$ cat src/rtl/ai_i2s_rx_frontend.sv
// I2S receive front end: brings slave-mode SCK/WS/SD into the system clock
// domain, tracks Philips-I2S frame alignment and hands the downstream
// deserializer a one-cycle clk_en strobe with a registered data bit for
// every data bit of each channel word. Short words raise a sticky error.
module ai_i2s_rx_frontend #(
    parameter int SYNC_STAGES = 2,
    parameter int CNT_WIDTH   = 6
) (
    input  logic                 clk,
    input  logic                 rst,
    input  logic                 rx_en,
    input  logic [5:0]           resolution,
    input  logic                 err_clr,
    input  logic                 sck_in,
    input  logic                 ws_in,
    input  logic                 sd_in,
    output logic                 clk_en,
    output logic                 sd,
    output logic                 ws,
    output logic                 frame_start,
    output logic                 word_done,
    output logic [CNT_WIDTH-1:0] bit_cnt,
    output logic                 frame_err,
    output logic                 locked
);

    localparam logic [1:0] ST_IDLE   = 2'd0;
    localparam logic [1:0] ST_SYNC   = 2'd1;
    localparam logic [1:0] ST_ACTIVE = 2'd2;

    localparam logic [CNT_WIDTH-1:0] CNT_MAX = '1;
    localparam logic [CNT_WIDTH-1:0] CNT_ONE = CNT_WIDTH'(1);
    localparam logic [5:0]           RES_DEFAULT = 6'd16;

    // Synchronizer chains and edge-detect history
    logic [SYNC_STAGES-1:0] sck_sync_q, sck_sync_d;
    logic [SYNC_STAGES-1:0] ws_sync_q, ws_sync_d;
    logic [SYNC_STAGES-1:0] sd_sync_q, sd_sync_d;
    logic                   sck_hist_q, sck_hist_d;
    logic                   ws_hist_q, ws_hist_d;

    // Framing state
    logic [1:0]             state_q, state_d;
    logic [5:0]             eff_res_q, eff_res_d;
    logic [CNT_WIDTH-1:0]   bit_cnt_q, bit_cnt_d;

    // Registered outputs
    logic                   clk_en_q, clk_en_d;
    logic                   sd_q, sd_d;
    logic                   ws_q, ws_d;
    logic                   frame_start_q, frame_start_d;
    logic                   word_done_q, word_done_d;
    logic                   frame_err_q, frame_err_d;
    logic                   locked_q, locked_d;

    // Combinational helpers
    logic                   sck_s, ws_s, sd_s;
    logic                   rise, ws_trans;
    logic [5:0]             res_legal;
    logic [CNT_WIDTH-1:0]   cnt_inc;
    logic [31:0]            cur_ext, inc_ext, eff_ext;

    assign sck_s    = sck_sync_q[SYNC_STAGES-1];
    assign ws_s     = ws_sync_q[SYNC_STAGES-1];
    assign sd_s     = sd_sync_q[SYNC_STAGES-1];
    assign rise     = sck_s & ~sck_hist_q;
    assign ws_trans = rise & (ws_s != ws_hist_q);

    assign res_legal = ((resolution >= 6'd16) && (resolution <= 6'd32)) ? resolution : RES_DEFAULT;
    assign cnt_inc   = (bit_cnt_q == CNT_MAX) ? bit_cnt_q : bit_cnt_q + CNT_ONE;
    assign cur_ext   = 32'(bit_cnt_q);
    assign inc_ext   = 32'(cnt_inc);
    assign eff_ext   = 32'(eff_res_q);

    // Next-state logic: sampling on SCK rises, framing FSM, strobe generation
    always_comb begin
        sck_sync_d    = {sck_sync_q[SYNC_STAGES-2:0], sck_in};
        ws_sync_d     = {ws_sync_q[SYNC_STAGES-2:0], ws_in};
        sd_sync_d     = {sd_sync_q[SYNC_STAGES-2:0], sd_in};
        sck_hist_d    = sck_s;
        ws_hist_d     = ws_hist_q;
        eff_res_d     = eff_res_q;
        state_d       = state_q;
        bit_cnt_d     = bit_cnt_q;
        clk_en_d      = 1'b0;
        frame_start_d = 1'b0;
        word_done_d   = 1'b0;
        sd_d          = sd_q;
        ws_d          = ws_q;
        frame_err_d   = frame_err_q & ~err_clr;

        // WS history and the word length follow the line in every state so
        // that a later lock-on starts from a correct view of the channel.
        if (rise) begin
            ws_hist_d = ws_s;
            if (ws_trans) begin
                eff_res_d = res_legal;
            end
        end

        case (state_q)
            ST_IDLE: begin
                if (rx_en) begin
                    state_d = ST_SYNC;
                end
            end
            ST_SYNC: begin
                bit_cnt_d = '0;
                if (ws_trans && !ws_s) begin
                    state_d = ST_ACTIVE;
                    ws_d    = 1'b0;
                end
            end
            ST_ACTIVE: begin
                if (rise) begin
                    sd_d = sd_s;
                    ws_d = ws_s;
                    if (ws_trans) begin
                        bit_cnt_d = '0;
                        // The word ending here (old eff_res) must be complete.
                        if (cur_ext < eff_ext) begin
                            frame_err_d = 1'b1;
                            state_d     = ST_SYNC;
                        end
                    end else begin
                        bit_cnt_d = cnt_inc;
                        if ((inc_ext >= 32'd1) && (inc_ext <= eff_ext)) begin
                            clk_en_d      = 1'b1;
                            frame_start_d = (inc_ext == 32'd1) && !ws_s;
                            word_done_d   = (inc_ext == eff_ext);
                        end
                    end
                end
            end
            default: begin
                state_d = ST_IDLE;
            end
        endcase

        if (!rx_en) begin
            state_d       = ST_IDLE;
            bit_cnt_d     = '0;
            clk_en_d      = 1'b0;
            frame_start_d = 1'b0;
            word_done_d   = 1'b0;
        end

        locked_d = (state_d == ST_ACTIVE);
    end

    // State and output registers with asynchronous reset
    always_ff @(posedge clk or posedge rst) begin
        if (rst) begin
            sck_sync_q    <= '0;
            ws_sync_q     <= '0;
            sd_sync_q     <= '0;
            sck_hist_q    <= 1'b0;
            ws_hist_q     <= 1'b0;
            state_q       <= ST_IDLE;
            eff_res_q     <= RES_DEFAULT;
            bit_cnt_q     <= '0;
            clk_en_q      <= 1'b0;
            sd_q          <= 1'b0;
            ws_q          <= 1'b0;
            frame_start_q <= 1'b0;
            word_done_q   <= 1'b0;
            frame_err_q   <= 1'b0;
            locked_q      <= 1'b0;
        end else begin
            sck_sync_q    <= sck_sync_d;
            ws_sync_q     <= ws_sync_d;
            sd_sync_q     <= sd_sync_d;
            sck_hist_q    <= sck_hist_d;
            ws_hist_q     <= ws_hist_d;
            state_q       <= state_d;
            eff_res_q     <= eff_res_d;
            bit_cnt_q     <= bit_cnt_d;
            clk_en_q      <= clk_en_d;
            sd_q          <= sd_d;
            ws_q          <= ws_d;
            frame_start_q <= frame_start_d;
            word_done_q   <= word_done_d;
            frame_err_q   <= frame_err_d;
            locked_q      <= locked_d;
        end
    end

    assign clk_en      = clk_en_q;
    assign sd          = sd_q;
    assign ws          = ws_q;
    assign frame_start = frame_start_q;
    assign word_done   = word_done_q;
    assign bit_cnt     = bit_cnt_q;
    assign frame_err   = frame_err_q;
    assign locked      = locked_q;

endmodule

$ cat config.mk
export PLATFORM = ihp-sg13g2
export DESIGN_NAME = ai_i2s_rx_frontend
export DESIGN_NICKNAME = d
export VERILOG_FILES = /design/src/rtl/ai_i2s_rx_frontend.sv
export SDC_FILE = /design/constraint.sdc
export NUM_CORES = 1
export LEC_CHECK = 0
export ABC_AREA = 0
export BUFFER_PORTS_ARGS = -buffer_cell sg13g2_buf_2
export CORE_MARGIN = 22
export CORE_UTILIZATION = 35
export CTS_CLUSTER_SIZE = 7
export DETAILED_ROUTE_END_ITERATION = 8
export GPL_TIMING_DRIVEN = 0
export SKIP_CTS_REPAIR_TIMING = 1
export SYNTH_ARGS = -nofsm -noshare
export SYNTH_HDL_FRONTEND = slang
export SYNTH_SLANG_ARGS = --single-unit
$ cat constraint.sdc
create_clock -name clk -period 1.3 [get_ports clk]
set_clock_uncertainty 0.05 [all_clocks]
set_input_delay 0.26 -clock clk [delete_from_list [all_inputs] [get_ports clk]]
set_output_delay 0.26 -clock clk [all_outputs]
set_load 0.05 [all_outputs]
# Word-level counts from Yosys, hierarchy flattened
# Index checks and enable logic that the tools add are counted.
[totals]
rom_bits = 0
latchBits = 0
mem_count = 0
ram_bits = 0
inputBits = 13
ff_bits = 29
[op_classes]
reduce_logical = 11
div = 0
n_eq_ne = 11
shifts = 0
muxes = 34
n_lt_le_gt_ge = 5
bitwise_logic = 5
addsub = 1
n_mul = 0
[ops]
columns = ["cell", "count"]
rows = [
  ["6-bit 2-to-1 mux", 5],
  ["1-bit 2-to-1 mux", 21],
  ["6-bit case mux with 2 select lines", 1],
  ["2-bit 2-to-1 mux", 5],
  ["6-bit by 1-bit adder with 6-bit output, second input constant", 1],
  ["6-bit by 1-bit == test with 1-bit output, second input constant", 1],
  ["6-bit == test", 1],
  ["6-bit == test, second input constant", 1],
  ["6-bit by 1-bit greater-or-equal comparator with 1-bit output, second input constant", 1],
  ["6-bit by 5-bit greater-or-equal comparator with 1-bit output, second input constant", 1],
  ["6-bit <= comparator", 1],
  ["6-bit <= comparator, second input constant", 1],
  ["6-bit < comparator", 1],
  ["2-bit case mux with 3 select lines", 1],
  ["2-bit AND reduction", 3],
  ["2-bit == test, second input constant", 2],
  ["1-bit logical AND", 4],
  ["2-bit inequality test, second input constant", 2],
  ["1-bit AND", 3],
  ["3-bit by 1-bit inequality test with 1-bit output, second input constant", 1],
  ["3-bit inequality test, second input constant", 1],
  ["3-bit AND reduction", 1],
  ["2-bit by 1-bit == test with 1-bit output, second input constant", 1],
  ["2-bit logical NOT", 1],
  ["5 further kinds", 6],
]

# Depth between registers and ports, before layout
# Gate-level depths: netlist of run 1.
[depth]
ltp_word = 9
ltp_mapped = 7
ltp_nobuf = 6

# Least setup slack after synthesis of run 1
# OpenSTA, ideal clock, no wires.
[synth_timing]
path_type = "reg-to-reg"
from = "reg bit_cnt_q[1], in the netlist bit_cnt[1]"
to = "reg frame_start_q, in the netlist frame_start"
path_buffers = 1
t_arrival_ns = 1.240
slack_ns = -0.115
stages_incl_launch_ff = 8
period_less_slack_ns = 1.415
required_ns = 1.126
path_cell_list = "dfrbpq_1 and4_1 buf_2 a221oi_1 or4_2 a221oi_1 a21oi_1 a21oi_1"
[synth_between]
elab_chain_cells = 9
elab_cells_between_ends = 13
classes_between = "1 x add/sub; 2 x order compare; 2 x eq/ne; 6 x mux; 2 x reduce/logical"
[synth_rtl]
columns = ["element", "line_no", "rtl"]
rows = [
  ["start: declaration", "45", "logic [CNT_WIDTH-1:0] bit_cnt_q, bit_cnt_d;"],
  ["start signal: assignment", "177", "bit_cnt_q <= bit_cnt_d;"],
  ["6-bit by 1-bit adder with 6-bit output / 6-bit == test (equally long branches)", "70", "assign cnt_inc = (bit_cnt_q == CNT_MAX) ? bit_cnt_q : bit_cnt_q + CNT_ONE;"],
  ["6-bit 2-to-1 mux *", "70", ""],
  ["6-bit by 1-bit greater-or-equal comparator with 1-bit output (tied with other cells)", "127", "if ((inc_ext >= 32'd1) && (inc_ext <= eff_ext)) begin"],
  ["1-bit logical AND (on tied branches)", "127, 129", ""],
  ["1-bit 2-to-1 mux *", "127", ""],
  ["1-bit 2-to-1 mux *", "118", "if (ws_trans) begin"],
  ["1-bit 2-to-1 mux *", "115", "if (rise) begin"],
  ["1-bit 2-to-1 mux *", "101", "case (state_q)"],
  ["1-bit 2-to-1 mux *", "140", "if (!rx_en) begin"],
  ["via frame_start_d", "51", "logic frame_start_q, frame_start_d;"],
  ["end signal: assignment", "181", "frame_start_q <= frame_start_d;"],
  ["end: declaration", "51", ""],
]
# Mark *: on every way through the listed nets, which the timed path passes. The rest lies on a longest branch.
# A chain may end at the register's enable or synchronous reset.

# Worst setup path after layout of run 1
[layout_timing]
from = "reg bit_cnt_q[1], in the netlist bit_cnt[1]"
to = "reg clk_en_q, in the netlist clk_en"
[layout_between]
elab_chain_cells = 9
elab_cells_between_ends = 11
classes_between = "1 x add/sub; 2 x order compare; 1 x eq/ne; 6 x mux; 1 x reduce/logical"
[layout_rtl]
columns = ["element", "line_no", "rtl"]
rows = [
  ["6-bit by 1-bit adder with 6-bit output / 6-bit == test (equally long branches)", "70", ""],
  ["6-bit 2-to-1 mux *", "70", ""],
  ["6-bit by 1-bit greater-or-equal comparator with 1-bit output / 6-bit <= comparator (equally long branches)", "127", ""],
  ["1-bit logical AND *", "127", ""],
  ["1-bit 2-to-1 mux *", "127", ""],
  ["1-bit 2-to-1 mux *", "118", ""],
  ["1-bit 2-to-1 mux *", "115", ""],
  ["1-bit 2-to-1 mux *", "101", ""],
  ["1-bit 2-to-1 mux *", "140", ""],
  ["via clk_en_d", "48", "logic clk_en_q, clk_en_d;"],
  ["end signal: assignment", "178", "clk_en_q <= clk_en_d;"],
  ["end: declaration", "48", ""],
]
# Marked as above.

==> run metrics, run 1 <==
number of failing hold endpoints at the final stage=0; die height=between 100 and 150 um; area grow syn2layout=19.3%; number of design rule violations left after detail routing=0; Achievable Freq=0.696 GHz; via/cell ratio=6.11; Max-cap violations=0; Seq/Total Area, Yosys=between 40 and 50%; Mapped Avg Cell Area=15.7 um^2; maximum number of pins on one net before global-route repair=9; I/O Buffers=25; total of endpoints with negative setup slack in the final report=3; cell chain of the critical path=buf_4, and2_1, buf_1, buf_1, a21oi_1, a21oi_1, and3_1, nand4_1, buf_2, nand2_1; failing checks=negative setup slack; slowest cell delay on critical path=approximately 0.19 ns; via count of the routed design=between 1000 and 1500; insertion delay to the later sink of the worst-skew pair=roughly 0.19 ns; largest area contributor in the netlist=dfrbpq_1; critical path class=reg -> reg; Sink Count=28; Leak Pwr=290 nW; row count=23; Unique masters post-synth=31; Design Power=between 1.5 and 2 mW; Clock Tree Buf Depth=2; most common library cell in the layout ignoring fill and taps=buf_2; violation count after the first detailed-routing iteration=between 50 and 60; count of yosys warnings during synthesis=1; worst hold margin=roughly 0.096 ns; relative slew slack=between 90% and 100%; fin crit share=111%; DIE WIDTH=135 um; class of the tightest hold or removal check=in -> reg; unrepaired setup endpoints after global routing=true; buffer cell driving the clock tree root=buf_4; flip-flop and latch count after synthesis=28; arrival time at the worst endpoint=around 1.5 ns; clock transition at the registers of the reported paths=~0.05 ns; type of destination of the critical path=flop; Fill cells=490; number of clock buffers inserted by TritonCTS=5; Metal3 layer wire length in the routed design=2550 um; critical path data required time=between 1 and 1.5 ns; I/O pin count=26; max-fanout violation count=0; total routed wirelength=about 5400 um; Max Fanout on Critical Path=8; detailed-routed wire length on Metal4=about 120 um; top post-synthesis cells by area=dfrbpq_1 48%, a21oi_1 6.0%, nand2b_1 5.1%; highest-count cells in the layout ignoring fill and taps=28 x buf_2, 22 x dfrbpq_1, 21 x buf_1; power density normalized to cell area=503 mW/mm^2; area inside the core boundary=about 0.0078 mm^2; result of the run=finished, violations left; actual transition at the worst max-transition pin=around 0.24 ns; number of antenna violations at the first check in global routing=0; worst hold path stage count=1; initial cell density of the core=around 37%; Synth Cell Area=about 0.0029 mm^2; max-slew violations=0; first-pass GRT wire length=around 8000 um; via count of the first global-routing pass=between 1000 and 1500; Synth Net Count=between 150 and 200; per-cell routed wire length=~23 um; tap cell count=0; floorplan die area=0.0181 mm^2; number of instances in the synthesized netlist=approximately 180; global placement routability congestion=just over 0.5; Tmin final=around 1.4 ns; largest voltage drop on the vdd net=roughly 4 mV; R2R depth=10; slowest library cell on the worst path=dfrbpq_2; ratio of cells with drive above 1 in the final layout=about a quarter; number of optimization iterations in the first detailed-route pass=4; number of antenna repair diodes=0; top cell type's share of synthesized area=47.9%; Post-DRT Antenna Nets=0; category of the worst setup path launch point=flop; number of nets in the final layout=roughly 250; total congestion overflow after global routing=0; depth of the CTS H-tree=2; Metal2 WL=2710 um; CTS tree=done; aggregate global-route resource usage=3.96%; HPWL Detailed=4180 um; post-route setup slack=-0.137 ns
cell usage after synthesis:
master and number:
a21o_1 2, a21oi_1 19, a221oi_1 5, a22oi_1 4, and2_1 2, and3_1 3, and4_1 2, buf_1 6
buf_2 1, buf_4 2, dfrbpq_1 28, inv_1 16, mux2_2 2, nand2_1 6, nand2b_1 16, nand2b_2 2
nand3_1 13, nand3b_1 2, nand4_1 4, nor2_1 5, nor2_2 1, nor2b_1 6, nor2b_2 1, nor3_1 5
nor3_2 2, nor4_1 5, o21ai_1 16, or2_1 2, or3_1 1, or4_2 1, xnor2_1 3
state kept, by name, summed over array words and instances (netlist names):
name         count
eff_res_q        6
locked           1
clk_en           1
ws_hist_q        1
sd               1
frame_err        1
ws_sync_q        2
frame_start      1
bit_cnt          6
sck_hist_q       1
sd_sync_q        2
state_q          1
sck_sync_q       2
ws               1
word_done        1
through the flow:
step | worst slack [ns] | util (%) | setup TNS (ns) | instances | instance area [um^2]
2_1_floorplan | 0.00162 | - | 0 | 183 | 2880
3_3_place_gp | -0.0605 | 39.5 | -0.171 | 208 | 3100
3_5_place_dp | -0.206 | 40.7 | -0.705 | 220 | 3190
4_1_cts | -0.227 | 41.9 | -0.801 | 228 | 3280
5_1_grt | -0.214 | 43.6 | -0.595 | 234 | 3420
6_report | -0.137 | 43.6 | -0.367 | 234 | 3420
worst paths after layout:
path / slack, ns / to / start
max: -0.14 / clk_en / bit_cnt[1]
min: 0.1 / sd_sync_q[0] / sd_in
max reg2reg: -0.14 / clk_en / bit_cnt[1]
min reg2reg: 0.15 / sck_sync_q[1] / sck_sync_q[0]
max in group asynchronous: 0.44 / eff_res_q[0] / rst
min in group asynchronous: 0.43 / ws / rst
worst max-delay path: cells and delay by family, from the launching register on:
family                 cells  cell delay, ns
buffers and inverters      4            0.46
AO/OA/AOI/OAI              2            0.19
flip-flops                 1            0.19
AND/OR/NAND/NOR            4            0.42
logic make-up (layout without fill, tap and decap cells):
group	after synthesis	after routing	share of synthesized area [%]
flops	28	28	47.9
simple gates	79	79	27.3
xor+xnor	3	3	1.52
compound gates	46	46	16.0
mux	2	2	1.39
buf+inv	25	76	5.89
layer usage:
| metal | GRT usage [%] | vias to the layer above | share of wire (%) |
|---|---|---|---|
| Metal1 | - | 768 | - |
| Metal2 | 9.42 | 636 | 50 |
| Metal3 | 6.74 | 25 | 47 |
| Metal4 | 0 | 0 | 2.2 |
| Metal5 | 0 | - | 0 |
where the power goes:
| part | internal, mW | switching [mW] |
|---|---|---|
| clock network | 0.168 | 0.174 |
| registers | 1.21 | 0.0247 |
| logic | 0.0657 | 0.0806 |
| total | 1.44 | 0.280 |
layout make-up:
cell class / count / area (um^2) / area share (%)
Buffer: 8 / 88.9 / 2.60
Timing Repair Buffer: 44 / 423 / 12.4
Inverter: 16 / 88.9 / 2.60
Sequential cell: 28 / 1380 / 40.4
Multi-Input combinational cell: 130 / 1340 / 39.3
Clock buffer: 8 / 94.3 / 2.76
No activity file was read; power rests on OpenSTA's default activity.
==> run 2: changes to the inputs <==
- CORE_MARGIN: 22 -> 24
- clock period: 1.3 -> 1.8 ns (I/O delays scaled with it)
==> run 2 against run 1 <==
Net effect:
- the flow now finishes without violations
- critical endpoint is now frame_start
- flip-flop and latch count unchanged
- global-route usage is 0.15 points higher
- critical path depth decreased by 2
- design area fell by 4.9%
- sequential power decreased by 28%
- first-iteration DRC count increased by 13%
- largest cell class unchanged
- count of clock-buffer cells in the layout down 3
- via count increased by 0.63%
- combinational power down 27%
- core utilization down 2.1 points
- routed wire length grew 2.0%
- power shrank 29%
==> run metrics, run 2 (same netlist as run 1, synthesis figures left out) <==
Tmin final=1.58 ns (+0.145 ns); relative slew slack=88.5% (-2.1 points); total of endpoints with negative setup slack in the final report=0 (-3); cell chain of the critical path=buf_4, buf_1, nand4_1, o21ai_1, xnor2_1, nor3_2, nand4_1, a21oi_1; CTS tree=done; HPWL Detailed=4330 um (+3.4%); tap cell count=0 (unchanged); actual transition at the worst max-transition pin=0.287 ns (+0.0515 ns); Clock Tree Buf Depth=2 (unchanged); Total Neg Setup Slack=0 ns (+0.367 ns); I/O pin count=26 (unchanged); area inside the core boundary=0.00785 mm^2 (unchanged); type of destination of the critical path=flop; most used cell along the critical path=nand4_1; sequential power share=72.7% (+1.1 points); per-cell routed wire length=24.4 um (+6.1%); switching power=201 uW (-28%); number of design rule violations left after detail routing=0 (unchanged); number of optimization iterations in the first detailed-route pass=4 (unchanged); insertion delay to the later sink of the worst-skew pair=0.20 ns (about the same); most common library cell in the layout ignoring fill and taps=dfrbpq_1; floorplan die area=0.0192 mm^2 (+6.0%); buffer cell driving the clock tree root=buf_4; CP Buf/Inv Count=2 (-2); Sink Count=28 (unchanged); global-route layer with the greatest usage=Metal2; via count of the routed design=1438 (+0.63%); violation count after the first detailed-routing iteration=62 (+13%); global-route track usage on Metal3=7.06% (+0.33 points); I/O Buffers=25 (unchanged); number of clock buffers inserted by TritonCTS=5 (unchanged); ratio of cells with drive above 1 in the final layout=18.7% (-5.7 points); dominant delay contributor by cell family on the critical path=simple AND/OR/NAND/NOR gates; aggregate global-route resource usage=4.11% (+0.15 points); maximum number of pins on one net before global-route repair=9 (unchanged); Metal2 WL=2750 um (+1.4%); class of the tightest hold or removal check=reg -> reg; die height=139 um (+3.0%); max-slew violations=0 (unchanged); critical path data required time=1.82 ns (+0.49 ns); global placement routability congestion=0.499 (-3.3%); fin crit share=87.9% (-23 points); arrival time at the worst endpoint=1.60 ns (+0.13 ns); area grow syn2layout=13.5%; number of antenna violations at the first check in global routing=0 (unchanged); Metal3 layer wire length in the routed design=2600 um (+1.9%); slowest library cell on the worst path=nand4_1; total routed wirelength=5490 um (+2.0%); row count=23 (unchanged); Post-DRT Antenna Nets=0 (unchanged); depth of the CTS H-tree=2 (unchanged); largest voltage drop on the vdd net=3.79 mV (-6.8%); via count of the first global-routing pass=1454 (+9.8%); number of nets in the final layout=240 (-2.4%); Internal Dissipation=1.02 mW (-29%); max-fanout violation count=0 (unchanged); total congestion overflow after global routing=0 (unchanged); slowest cell delay on critical path=0.22 ns (+0.03 ns); critical path class=reg -> reg; non-filler cells, final=225 (-3.8%); GR Util Metal2=9.66% (+0.23 points); number of instances in the placed design=220 (unchanged); Comb pwr share=8.8% (+0.3 points); via/cell ratio=6.39 (+4.7%); number of failing hold endpoints at the final stage=0 (unchanged); Clk pwr share=18.5% (-1.4 points); initial cell density of the core=36.5% (unchanged); power density normalized to cell area=376 mW/mm^2 (-25%); highest-count cells in the layout ignoring fill and taps=28 x dfrbpq_1, 26 x buf_2, 19 x a21oi_1; clock transition at the registers of the reported paths=0.05 ns (about the same); unrepaired setup endpoints after global routing=false; GR Metal4 Demand/Resource=0% (unchanged); Achievable Freq=0.632 GHz (-9.2%); number of antenna repair diodes=0 (unchanged); detailed-routed wire length on Metal4=138 um (+19%); category of the worst setup path launch point=flop; result of the run=finished, final reports clean; first-pass GRT wire length=9060 um (+13%); Leak Pwr=297 nW (+2.5%); Max-cap violations=0 (unchanged); Max Fanout on Critical Path=8 (unchanged); net switching share of the total power=16.4% (+0.19 points); slack of the worst reg-to-reg path=0.22 ns (+0.35 ns); DIE WIDTH=139 um (+3.0%)
-- run 2: path summary, 6_finish.rpt --
path | startpoint | end | cells after the start
max in group asynchronous | rst | eff_res_q[1] | 4
worst max-delay path | bit_cnt[2] | frame_start | 8
worst min register to register | sck_sync_q[0] | sck_sync_q[1] | 0
worst max register to register | bit_cnt[2] | frame_start | 8
worst min-delay path | sck_sync_q[0] | sck_sync_q[1] | 0
min in group asynchronous | rst | sck_sync_q[1] | 3
-- run 2: power by group through the flow --
stage / combinational [mW] / clock (mW) / sequential, mW
after global placement: 0.102 / 0 / 0.900
after global routing: 0.120 / 0.259 / 0.891
final: 0.107 / 0.226 / 0.889
after CTS: 0.108 / 0.238 / 0.888
after detailed placement: 0.107 / 0 / 0.900
after floorplan: 0.0700 / 0 / 0.902
-- run 2: cell type report --
| type | count | area [um^2] |
|---|---|---|
| fillers | 501 | 4590 |
| flip-flops and latches | 28 | 1370 |
| multi-input cells | 130 | 1330 |
| repair buffers | 37 | 314 |
| inverters | 16 | 87.1 |
| plain buffers | 9 | 81.6 |
| clock buffers | 5 | 72.6 |
-- run 2: layer usage --
layer / part of all wire (%) / vias up
Metal1: - / 754
Metal2: 50 / 657
Metal3: 47 / 27
Metal4: 2.5 / 0
Metal5: 0 / -
-- run 2: per-stage QoR --
step | worst slack, ns | hold WS, ns | area, um^2 | util, % | power (mW)
after floorplan | 0.385 | 0.134 | 2870 | - | 0.972
after global placement | 0.377 | 0.135 | 3090 | 39.4 | 1.00
after detailed placement | 0.245 | 0.134 | 3180 | 40.5 | 1.01
after CTS | 0.206 | 0.151 | 3250 | 41.5 | 1.24
after global routing | 0.0311 | 0.154 | 3250 | 41.5 | 1.27
final | 0.218 | 0.148 | 3250 | 41.5 | 1.22
==> run 3: changes to the inputs <==
- MAX_ROUTING_LAYER: not set -> Metal4
==> run 3 against run 2 <==
Net effect:
- non-clock buffer count unchanged
- via count shrank 1.1%
- first-iteration DRC count decreased by 21%
- fmax shrank 0.87%
- worst hold slack is essentially flat
- flip-flop and latch count stayed put
- clock power is essentially flat
- final cell count did not move
- die area stayed put
- largest cell class unchanged
==> run metrics, run 3 (same netlist as run 1, synthesis figures left out) <==
class of the tightest hold or removal check=reg -> reg; largest voltage drop on the vdd net=3.84 mV (+1.2%); area post-placement=0.00318 mm^2 (unchanged); CP Buf/Inv Count=2 (unchanged); Leak Pwr=297 nW (unchanged); Clock Tree Buf Depth=2 (unchanged); number of instances in the placed design=220 (unchanged); max-fanout violation count=0 (unchanged); Achievable Freq=0.627 GHz (-0.87%); tap cell count=0 (unchanged); Max-cap violations=0 (unchanged); die height=139 um (unchanged); area inside the core boundary=0.00785 mm^2 (unchanged); row count=23 (unchanged); number of design rule violations left after detail routing=0 (unchanged); I/O Buffers=25 (unchanged); worst hold path stage count=0 (unchanged); ratio of cells with drive above 1 in the final layout=18.7% (unchanged); actual transition at the worst max-transition pin=0.291 ns (+0.00353 ns); cell chain of the critical path=buf_4, buf_1, nand4_1, o21ai_1, xnor2_1, nor3_2, nand4_1, a21oi_1; non-filler cells, final=225 (unchanged); fin crit share=88.7% (+0.77 points); I/O pin count=26 (unchanged); per-cell routed wire length=24.5 um (+0.67%); Max Fanout on Critical Path=8 (unchanged); initial cell density of the core=36.5% (unchanged); insertion delay to the later sink of the worst-skew pair=0.20 ns (about the same); dominant delay contributor by cell family on the critical path=simple AND/OR/NAND/NOR gates; depth of the CTS H-tree=2 (unchanged); Hold Startpoint=sck_sync_q[0]; via count of the routed design=1422 (-1.1%); total congestion overflow after global routing=0 (unchanged); worst r2r dst=frame_start; R2R depth=8 (unchanged); hold-critical path endpoint=sck_sync_q[1]; critical path data required time=1.82 ns (about the same); clock transition at the registers of the reported paths=0.05 ns (about the same); total of endpoints with negative setup slack in the final report=0 (unchanged); via count of the first global-routing pass=1469 (+1.0%); slowest cell delay on critical path=0.23 ns (about the same); floorplan die area=0.0192 mm^2 (unchanged); number of antenna violations at the first check in global routing=0 (unchanged); Total Neg Setup Slack=0 ns (unchanged); slack of the worst reg-to-reg path=0.20 ns (about the same); unrepaired setup endpoints after global routing=false; most used cell along the critical path=nand4_1; worst slack after detailed placement=0.245 ns (unchanged); worst hold margin=0.148 ns (+0.000203 ns); Design Power=1.23 mW (+0.25%); category of the worst setup path launch point=flop; type of destination of the critical path=flop; number of antenna repair diodes=0 (unchanged); number of failing hold endpoints at the final stage=0 (unchanged); CTS tree=done; total routed wirelength=5520 um (+0.67%); beginning of the worst register-to-register path=bit_cnt[2]; number of clock buffers inserted by TritonCTS=5 (unchanged); result of the run=finished, final reports clean; Sink Count=28 (unchanged); maximum number of pins on one net before global-route repair=9 (unchanged); post-route setup slack=0.204 ns (-0.0139 ns); via/cell ratio=6.32 (-1.1%); number of nets in the final layout=240 (unchanged); highest-count cells in the layout ignoring fill and taps=28 x dfrbpq_1, 26 x buf_2, 19 x a21oi_1; Post-DRT Antenna Nets=0 (unchanged); area grow syn2layout=13.5% (unchanged); number of optimization iterations in the first detailed-route pass=4 (unchanged); arrival time at the worst endpoint=1.62 ns (+0.02 ns); first-pass GRT wire length=9090 um (+0.32%); aggregate global-route resource usage=5.70% (+1.6 points); slowest library cell on the worst path=nand4_1; violation count after the first detailed-routing iteration=49 (-21%); DIE WIDTH=139 um (unchanged); power density normalized to cell area=377 mW/mm^2 (+0.25%); buffer cell driving the clock tree root=buf_4; relative slew slack=88.4% (-0.14 points); Tmin final=1.60 ns (+0.0139 ns); critical path class=reg -> reg; post-route design area=0.00325 mm^2 (unchanged); most common library cell in the layout ignoring fill and taps=dfrbpq_1; Post-Route Utilization=41.5% (unchanged); HPWL Detailed=4330 um (unchanged); global placement routability congestion=0.615 (+23%); max-slew violations=0 (unchanged)
-- run 3: worst max path at each step --
stage	end	from	slack, ns	cells past startpoint
global placement	frame_start	bit_cnt[2]	0.38	7
finish	frame_start	bit_cnt[2]	0.20	8
detailed placement	frame_start	bit_cnt[2]	0.24	8
floorplan	frame_start	bit_cnt[1]	0.39	7
CTS	frame_start	bit_cnt[2]	0.21	8
global route	frame_start	bit_cnt[2]	0.03	8
-- run 3: where the power goes --
part | switching, mW | internal, mW
clock | 0.126 | 0.103
sequential | 0.0177 | 0.871
combinational | 0.0607 | 0.0470
-- run 3: metal layers --
metal	track usage [%]	part of all wire [%]	routed length, um
Metal2	9.59	50	2770
Metal5	-	0	0
Metal4	0	2.0	112
Metal3	7.10	48	2640
-- run 3: cell type report --
class	count	area [um^2]
Sequential cell	28	1370
Inverter	16	87.1
Fill cell	501	4590
Clock buffer	5	72.6
Buffer	9	81.6
Multi-Input combinational cell	130	1330
Timing Repair Buffer	37	314
